## src/rtl/l1_pmem_arbiter.sv

```systemverilog
// rtl/l1_pmem_arbiter.sv - round-robin arbiter of L1I/L1D line ports onto one L2 line port
// One transaction in flight; the request is registered at grant so L2 sees stable address/data.
module l1_pmem_arbiter #(
    parameter int ADDR_W = 32,
    parameter int LINE_W = 256,
    parameter int CNT_W  = 32
) (
    input  logic              clk,
    input  logic              rst,
    input  logic [ADDR_W-1:0] i_pmem_address,
    input  logic              i_pmem_read,
    output logic [LINE_W-1:0] i_pmem_rdata,
    output logic              i_pmem_resp,
    input  logic [ADDR_W-1:0] d_pmem_address,
    input  logic [LINE_W-1:0] d_pmem_wdata,
    input  logic              d_pmem_read,
    input  logic              d_pmem_write,
    output logic [LINE_W-1:0] d_pmem_rdata,
    output logic              d_pmem_resp,
    output logic [ADDR_W-1:0] l2_address,
    output logic [LINE_W-1:0] l2_wdata,
    output logic              l2_read,
    output logic              l2_write,
    input  logic [LINE_W-1:0] l2_rdata,
    input  logic              l2_resp,
    input  logic              conflict_clear,
    output logic [CNT_W-1:0]  conflict_count
);

    typedef enum logic [1:0] {
        IDLE    = 2'd0,
        SERVE_I = 2'd1,
        SERVE_D = 2'd2
    } state_t;

    localparam logic [CNT_W-1:0] CNT_ONE = {{(CNT_W-1){1'b0}}, 1'b1};

    state_t state, next_state;
    logic   last_grant_d;
    logic   op_write;
    logic   req_i, req_d, conflict;

    assign req_i    = i_pmem_read;
    assign req_d    = d_pmem_read | d_pmem_write;
    assign conflict = (state == IDLE) && req_i && req_d;

    // On conflict the client that did not win last time goes first; last_grant resets to I so D wins first.
    always_comb begin
        next_state = state;
        case (state)
            IDLE: begin
                if (req_d && (!req_i || !last_grant_d))
                    next_state = SERVE_D;
                else if (req_i)
                    next_state = SERVE_I;
            end
            SERVE_I, SERVE_D: begin
                if (l2_resp)
                    next_state = IDLE;
            end
            default: next_state = IDLE;
        endcase
    end

    always_ff @(posedge clk or posedge rst) begin
        if (rst) begin
            state        <= IDLE;
            last_grant_d <= 1'b0;
            op_write     <= 1'b0;
            l2_address   <= '0;
            l2_wdata     <= '0;
        end else begin
            state <= next_state;
            if (state == IDLE && next_state == SERVE_D) begin
                l2_address   <= d_pmem_address;
                l2_wdata     <= d_pmem_wdata;
                op_write     <= d_pmem_write;
                last_grant_d <= 1'b1;
            end else if (state == IDLE && next_state == SERVE_I) begin
                l2_address   <= i_pmem_address;
                op_write     <= 1'b0;
                last_grant_d <= 1'b0;
            end
        end
    end

    always_ff @(posedge clk or posedge rst) begin
        if (rst)
            conflict_count <= '0;
        else if (conflict_clear)
            conflict_count <= '0;
        else if (conflict && !(&conflict_count))
            conflict_count <= conflict_count + CNT_ONE;
    end

    // Strobes decode straight from state so an async reset drops them immediately.
    assign l2_read      = (state == SERVE_I) || ((state == SERVE_D) && !op_write);
    assign l2_write     = (state == SERVE_D) && op_write;
    assign i_pmem_resp  = (state == SERVE_I) && l2_resp;
    assign d_pmem_resp  = (state == SERVE_D) && l2_resp;
    assign i_pmem_rdata = l2_rdata;
    assign d_pmem_rdata = l2_rdata;

endmodule

```

## config.mk

```make
export PLATFORM = asap7
export DESIGN_NAME = l1_pmem_arbiter
export DESIGN_NICKNAME = d
export VERILOG_FILES = /design/src/rtl/l1_pmem_arbiter.sv
export SDC_FILE = /design/constraint.sdc
export NUM_CORES = 1
export LEC_CHECK = 0
export ABC_AREA = 1
export BUFFER_PORTS_ARGS = -buffer_cell BUFx2_ASAP7_75t_R
export CORE_AREA = 1 1 47.2 47.4
export CORNER = TC
export CTS_CLUSTER_SIZE = 10
export DETAILED_ROUTE_END_ITERATION = 8
export DIE_AREA = 0 0 48.2 48.4
export PLACE_DENSITY = 0.4
export SYNTH_ARGS = -nofsm -noshare
export SYNTH_HDL_FRONTEND = slang
export SYNTH_SLANG_ARGS = --single-unit
```

## constraint.sdc

```tcl
# times in ps, capacitances in fF
create_clock -name clk -period 2140 [get_ports clk]
set_input_delay 428 -clock clk [delete_from_list [all_inputs] [get_ports clk]]
set_output_delay 428 -clock clk [all_outputs]
set_load 3 [all_outputs]
```

==> results of run 1 <==
[worst min path at each step]
stage	startpoint	cells past startpoint	to	slack (ps)
after global placement	conflict_count[3]	1	conflict_count[3]	71
after floorplan	conflict_count[10]	1	conflict_count[10]	66
final	conflict_count[3]	1	conflict_count[3]	72
after global routing	conflict_count[3]	1	conflict_count[3]	74
after detailed placement	conflict_count[3]	1	conflict_count[3]	71
after CTS	conflict_count[3]	1	conflict_count[3]	71
[cells in the mapped netlist]
library cell / count
BUFx2_ASAP7_75t_R: 589
INVx1_ASAP7_75t_R: 341
DFFASRHQNx1_ASAP7_75t_R: 324
NOR2x1_ASAP7_75t_R: 319
AO21x1_ASAP7_75t_R: 262
NAND2x1_ASAP7_75t_R: 65
OAI21x1_ASAP7_75t_R: 43
AND2x2_ASAP7_75t_R: 35
NAND3x1_ASAP7_75t_R: 35
AO221x1_ASAP7_75t_R: 32
AOI21x1_ASAP7_75t_R: 12
OA21x2_ASAP7_75t_R: 8
OR3x1_ASAP7_75t_R: 5
XOR2x2_ASAP7_75t_R: 5
AND3x1_ASAP7_75t_R: 4
NAND2x2_ASAP7_75t_R: 3
BUFx4f_ASAP7_75t_R: 2
NOR2x2_ASAP7_75t_R: 2
NOR3x1_ASAP7_75t_R: 2
AO32x1_ASAP7_75t_R: 1
BUFx3_ASAP7_75t_R: 1
INVx3_ASAP7_75t_R: 1
OA211x2_ASAP7_75t_R: 1
OR2x2_ASAP7_75t_R: 1
TIEHIx1_ASAP7_75t_R: 1
[where the power goes]
group          internal [mW]  total (mW)  switching (mW)  leakage [nW]
registers              0.288       0.348          0.0597          54.6
clock network          0.184       0.263          0.0798          28.5
logic                  0.195       0.480           0.284           120
[per-stage QoR]
stage	hold slack (ps)	util (%)	instance area (um2)
after floorplan	65.8	-	275
after global placement	70.6	13.8	294
after detailed placement	71.2	13.8	294
after CTS	71.3	14.6	311
after global routing	74.1	14.6	312
final	71.6	14.6	312
[state kept, by name (all words and copies together) (netlist names)]
signal / count
l2_wdata: 256
conflict_count: 32
l2_address: 32
state: 2
last_grant_d: 1
op_write: 1
[per-layer routing]
metal  routed length, um  share of wire (%)  GRT usage, %
M7                    43               0.37         0.166
M6                   315                2.7          1.49
M5                  1020                8.8          2.54
M4                  1900                 16          4.81
M3                  4700                 40          10.2
M2                  3650                 31          10.0
[layout make-up]
cell class	instances	share of cell area, %
multi-input combinational	835	25.7
clock buffer	41	5.56
timing repair buffer	670	16.0
sequential	324	39.4
tap	428	4.00
tie	324	4.54
inverter	342	4.82
clock inverter	1	0.0327
[placed cells by master, fill, tap and decap left out, types with 13 or more instances in the layout]
cell type / netlist / routed
AO221x1_ASAP7_75t_R: 32 / 32
NAND2x1_ASAP7_75t_R: 65 / 65
AO21x1_ASAP7_75t_R: 262 / 262
BUFx24_ASAP7_75t_R: 0 / 37
DFFASRHQNx1_ASAP7_75t_R: 324 / 324
NAND3x1_ASAP7_75t_R: 35 / 35
NOR2x1_ASAP7_75t_R: 319 / 319
AND2x2_ASAP7_75t_R: 35 / 35
INVx1_ASAP7_75t_R: 341 / 339
OAI21x1_ASAP7_75t_R: 43 / 43
BUFx3_ASAP7_75t_R: 1 / 13
BUFx2_ASAP7_75t_R: 589 / 650
TIEHIx1_ASAP7_75t_R: 1 / 324
[logic make-up after synthesis]
family          Yosys count  synth area share (%)
xor+xnor                  5                 0.307
buf+inv                 934                  22.3
simple gates            471                  16.9
other cells               1                0.0167
compound gates          359                  13.4
flops                   324                  47.0
==> parameters.txt, run 1 <==
Parameter                              Value

Clock tree
  Clk slew on worst S/H paths ... 12 ps
  Num CTS Buffers ... 38
  Root buffer cell ... BUFx16f_ASAP7_75t_R
  Buffer levels on the longest clock path ... 3
  Total setup buffers inserted after CTS ... 0
  Post-CTS Resized ... 0
  TritonCTS clock tree ... done
  CTS HTree Levels ... 2
  Count of hold buffers inserted by post-cts repair ... 0
  Worst-skew pair later-pin latency ... 86 ps
  Clock sink count ... 324

Finish
  Flip-flop and latch area ... 123 um2
  Growth of design area from synthesis to finish ... 19.4%
  Final std cells w/o fill ... 2965
  Fill cell total of the finished layout ... 8657
  Multi-input combinational cell area ... 80.1 um2
  Final layout net count ... 3118
  Diode count ... 0
  Share of post-route cells with drive strength above 1 ... 30.4%

Worst setup path
  FF-to-FF End ... l2_wdata[140]
  Peak fanout along the critical path ... 3
  Levels on crit path ... 3
  Cell family with the largest share of critical-path delay ... buffers and inverters
  CP startpoint ... l2_resp
  Critical Path, Cell by Cell ... BUFx2, AND3x1, BUFx2
  Arrival @ worst endpoint ... 506 ps
  CP max stage delay ... 30 ps
  Start-to-end type of the worst setup path ... input port to primary output
  Depth of the most critical reg-to-reg path ... 7
  Nature of the critical path endpoint ... primary output
  Buf+Inv Stages, Crit Path ... 2
  Cell occurring most often along the worst timing path ... BUFx2_ASAP7_75t_R
  Startpoint of the lowest-slack register-to-register path ... state[0]
  Cell with the largest stage delay on the worst path ... AND3x1_ASAP7_75t_R
  Launching element type of the critical path ... input port
  Critical Path End ... i_pmem_resp
  Required time at the worst-slack endpoint ... 1712 ps
  Slack of the worst reg-to-reg path ... 1511 ps

Die
  Row Count ... 171
  Ports ... 1419
  Std-Cell Core Area ... 0.00213 mm2
  Die H ... 48.4 um
  Die footprint ... 0.00233 mm2
  Effective utilization at floorplan ... 12.3%
  Die outline width ... 48.2 um

Placement
  Quantity of I/O buffers inserted on ports ... 650
  Inst Count DP ... 2922
  Setup WS pre-CTS ... 1201 ps
  HPWL after DPL ... 9660 um
  Routability congestion estimate ... 0.560

STA
  Final Cycle Share ... 43.6%
  Summed negative setup slack over all endpoints ... 0 ps
  Final-report setup violation count ... 0
  Final-report hold violation count ... 0
  Achievable frequency ... 1.07 GHz
  Setup repair after global routing missed its margin ... no
  Final Skew ... 9.12 ps
  Worst path setup slack after routing ... 1206 ps
  Worst slew margin relative to its limit ... 15.1%
  Slew at the pin with the worst max-slew slack ... 272 ps
  Minimum clock period after layout ... 934 ps
  Number of pins with negative max-slew slack in the final report ... 0

Yosys
  Top cells by area, synth ... DFFASRHQNx1_ASAP7_75t_R 47%, BUFx2_ASAP7_75t_R 16%, NOR2x1_ASAP7_75t_R 11%, AO21x1_ASAP7_75t_R 8.8%, INVx1_ASAP7_75t_R 5.7%
  Top cell type by total area after synthesis ... DFFASRHQNx1_ASAP7_75t_R
  Average cell area after synthesis ... 0.125 um2
  Number of synthesis warnings ... 1
  Cell area after synthesis ... 261 um2
  Flops & latches, synth ... 324
  Post-synth top area share ... 47.0%
  Seq/Total Area, Yosys ... 47.0%
  Cells after synthesis ... 2094
  Count of unique library cells instantiated by Yosys ... 25

GRT
  Number of global-route vias before repair ... 17400
  Global routing usage summed across all routing layers ... 5.74%
  Maximum number of pins on one net before global-route repair ... 96
  Wire length of the first global-routing pass ... 14900 um
  Congestion Overflow GR ... 0

Routing
  Drt first-iter violations ... 343
  Pre-Repair DR Iteration Count ... 4
  Final wirelength ... 11600 um
  DRT antenna net count ... 0
  Average wire per cell in the routed design ... 3.92 um
  Via Count ... 18900
  Residual DRC count ... 0
  Mean number of vias per cell ... 6.38

Run status
  Outcome ... complete, no violations

Worst hold path
  Class of the most critical hold timing path ... register to register

Power
  Leakage power summed over all cells ... 203 nW
  Overall power after layout ... 1.09 mW
  Pwr per Cell Area ... 3500 mW/mm2
  Peak ir drop on the vdd network ... 0.673 mV

Job
  # Max-Cap Violations ... 0
Power figures use the tool's default switching activity.
==> run 2, diff against run 1 <==
- CORE_AREA: 1 1 47.2 47.4 -> 1 1 47.3 47.5
- DIE_AREA: 0 0 48.2 48.4 -> 0 0 48.3 48.5
- PLACE_DENSITY: 0.4 -> 0.41
- clock period: 2140 -> 794 ps (I/O delays scaled with it)
==> parameters.txt, run 2 (synthesis results as in run 1) <==
Parameter                              Value

GRT
  Number of global-route vias before repair ... 17400
  Maximum number of pins on one net before global-route repair ... 88
  Wire length of the first global-routing pass ... 15400 um
  Global routing usage summed across all routing layers ... 5.91%
  Congestion Overflow GR ... 0

Routing
  Mean number of vias per cell ... 6.45
  Average wire per cell in the routed design ... 4.04 um
  DRT antenna net count ... 0
  Residual DRC count ... 0
  Pre-Repair DR Iteration Count ... 4
  Via Count ... 19200
  Drt first-iter violations ... 442
  Final wirelength ... 12000 um

Clock tree
  CTS HTree Levels ... 2
  Clock sink count ... 324
  Worst-skew pair later-pin latency ... 94 ps
  Root buffer cell ... BUFx16f_ASAP7_75t_R
  Total setup buffers inserted after CTS ... 0
  Num CTS Buffers ... 38
  Clk slew on worst S/H paths ... 13 ps
  Post-CTS Resized ... 0
  TritonCTS clock tree ... done
  Buffer levels on the longest clock path ... 3
  Count of hold buffers inserted by post-cts repair ... 0

Worst setup path
  Cell with the largest stage delay on the worst path ... AND3x2_ASAP7_75t_R
  Start-to-end type of the worst setup path ... input port to register
  Buf+Inv Stages, Crit Path ... 4
  Arrival @ worst endpoint ... 513 ps
  CP max stage delay ... 83 ps
  Launching element type of the critical path ... input port
  Nature of the critical path endpoint ... register
  Peak fanout along the critical path ... 75
  Cell family with the largest share of critical-path delay ... simple AND/OR/NAND/NOR gates
  Critical Path, Cell by Cell ... BUFx2, INVx1, NAND2x1, AND3x2, BUFx6f, BUFx10, NOR2x1, AO21x1
  Required time at the worst-slack endpoint ... 869 ps

STA
  Final-report setup violation count ... 0
  Achievable frequency ... 2.28 GHz
  Number of pins with negative max-slew slack in the final report ... 0
  Final Cycle Share ... 55.1%
  Minimum clock period after layout ... 438 ps
  Slew at the pin with the worst max-slew slack ... 284 ps
  Setup repair after global routing missed its margin ... no
  Final-report hold violation count ... 0
  Worst slew margin relative to its limit ... 11.2%
  Summed negative setup slack over all endpoints ... 0 ps
  Hold WS ... 70.0 ps
  Final Skew ... 13.6 ps

Finish
  Commonest cells after routing, fill and taps aside ... 650 x BUFx2_ASAP7_75t_R, 339 x INVx1_ASAP7_75t_R, 324 x DFFASRHQNx1_ASAP7_75t_R, 324 x TIEHIx1_ASAP7_75t_R, 319 x NOR2x1_ASAP7_75t_R
  Leading registers by flop count ... l2_wdata: 256 flops, conflict_count: 32 flops, l2_address: 32 flops
  Final layout net count ... 3128
  Leading cell type in the layout, fill and taps excluded ... BUFx2_ASAP7_75t_R
  Design Area, Final ... 312 um2
  Largest register FFs ... 256
  Flip-flop and latch area ... 123 um2
  Fill cell total of the finished layout ... 8738
  Diode count ... 0
  Share of post-route cells with drive strength above 1 ... 30.6%
  Largest Register ... l2_wdata
  Growth of design area from synthesis to finish ... 19.5%
  Multi-input combinational cell area ... 80.1 um2

Placement
  Routability congestion estimate ... 0.574
  Quantity of I/O buffers inserted on ports ... 650
  Area after detailed placement ... 295 um2
  HPWL after DPL ... 10000 um

Die
  Die footprint ... 0.00234 mm2
  Row Count ... 171
  Die outline width ... 48.3 um
  Effective utilization at floorplan ... 12.2%
  Std-Cell Core Area ... 0.00213 mm2
  Ports ... 1419
  Die H ... 48.5 um

Power
  Leakage power summed over all cells ... 203 nW
  Peak ir drop on the vdd network ... 1.96 mV
  Pwr per Cell Area ... 9430 mW/mm2
  Overall power after layout ... 2.94 mW

Worst hold path
  Class of the most critical hold timing path ... register to register

Job
  # Max-Cap Violations ... 0

Run status
  Outcome ... complete, no violations
-- run 2: cell count changes in the layout (fill, tap and decap cells not counted), sizes merged --
| cell | change |
|---|---|
| INV | +1 |
| BUF | +8 |
-- run 2: stage by stage --
stage / worst slack, ps / util, % / std cells
after floorplan: 194 / - / 2417
after global placement: 301 / 13.8 / 2933
after detailed placement: 302 / 13.8 / 2933
after CTS: 354 / 14.6 / 2974
after global routing: 348 / 14.6 / 2974
final: 356 / 14.6 / 2974
-- run 2: cell type report --
| cell class | instances | area share, % |
|---|---|---|
| Multi-Input combinational cell | 835 | 25.6 |
| Inverter | 342 | 4.84 |
| Tap cell | 428 | 4.00 |
| Sequential cell | 324 | 39.3 |
| Timing Repair Buffer | 680 | 16.3 |
| Tie cell | 324 | 4.54 |
| Clock buffer | 39 | 5.28 |
| Clock inverter | 2 | 0.0794 |
-- run 2: per-layer routing --
metal	wire length [um]	up-vias	GRT usage, %
M2	3730	10200	10.2
M7	1	-	0
M3	4910	1272	10.4
M4	2120	922	5.34
M5	1010	318	2.84
M6	243	14	1.18
M1	-	6396	-
-- run 2: path summary, 6_finish.rpt --
path	cells after the start	start	slack, ps	end
min in group asynchronous	2	rst	90	l2_wdata[104]
setup reg to reg	9	conflict_count[1]	366	conflict_count[4]
setup / recovery	8	d_pmem_write	356	l2_wdata[128]
hold reg to reg	1	conflict_count[3]	70	conflict_count[3]
hold / removal	1	conflict_count[3]	70	conflict_count[3]
max in group asynchronous	3	rst	495	conflict_count[10]
-- run 2: report_power, final --
part           internal [mW]  total (mW)  leakage [nW]  switching, mW
clock network          0.471       0.689          27.2          0.218
registers              0.777       0.944          54.6          0.166
logic                  0.528        1.31           121          0.783
-- run 2: worst reg2reg max path: cells and delay by family, from the launching register on --
kind                   cells  stage delay, ps
AND/OR/NAND/NOR            5             146
buffers and inverters      2             143
flip-flops                 1              78
AO/OA/AOI/OAI              2              38
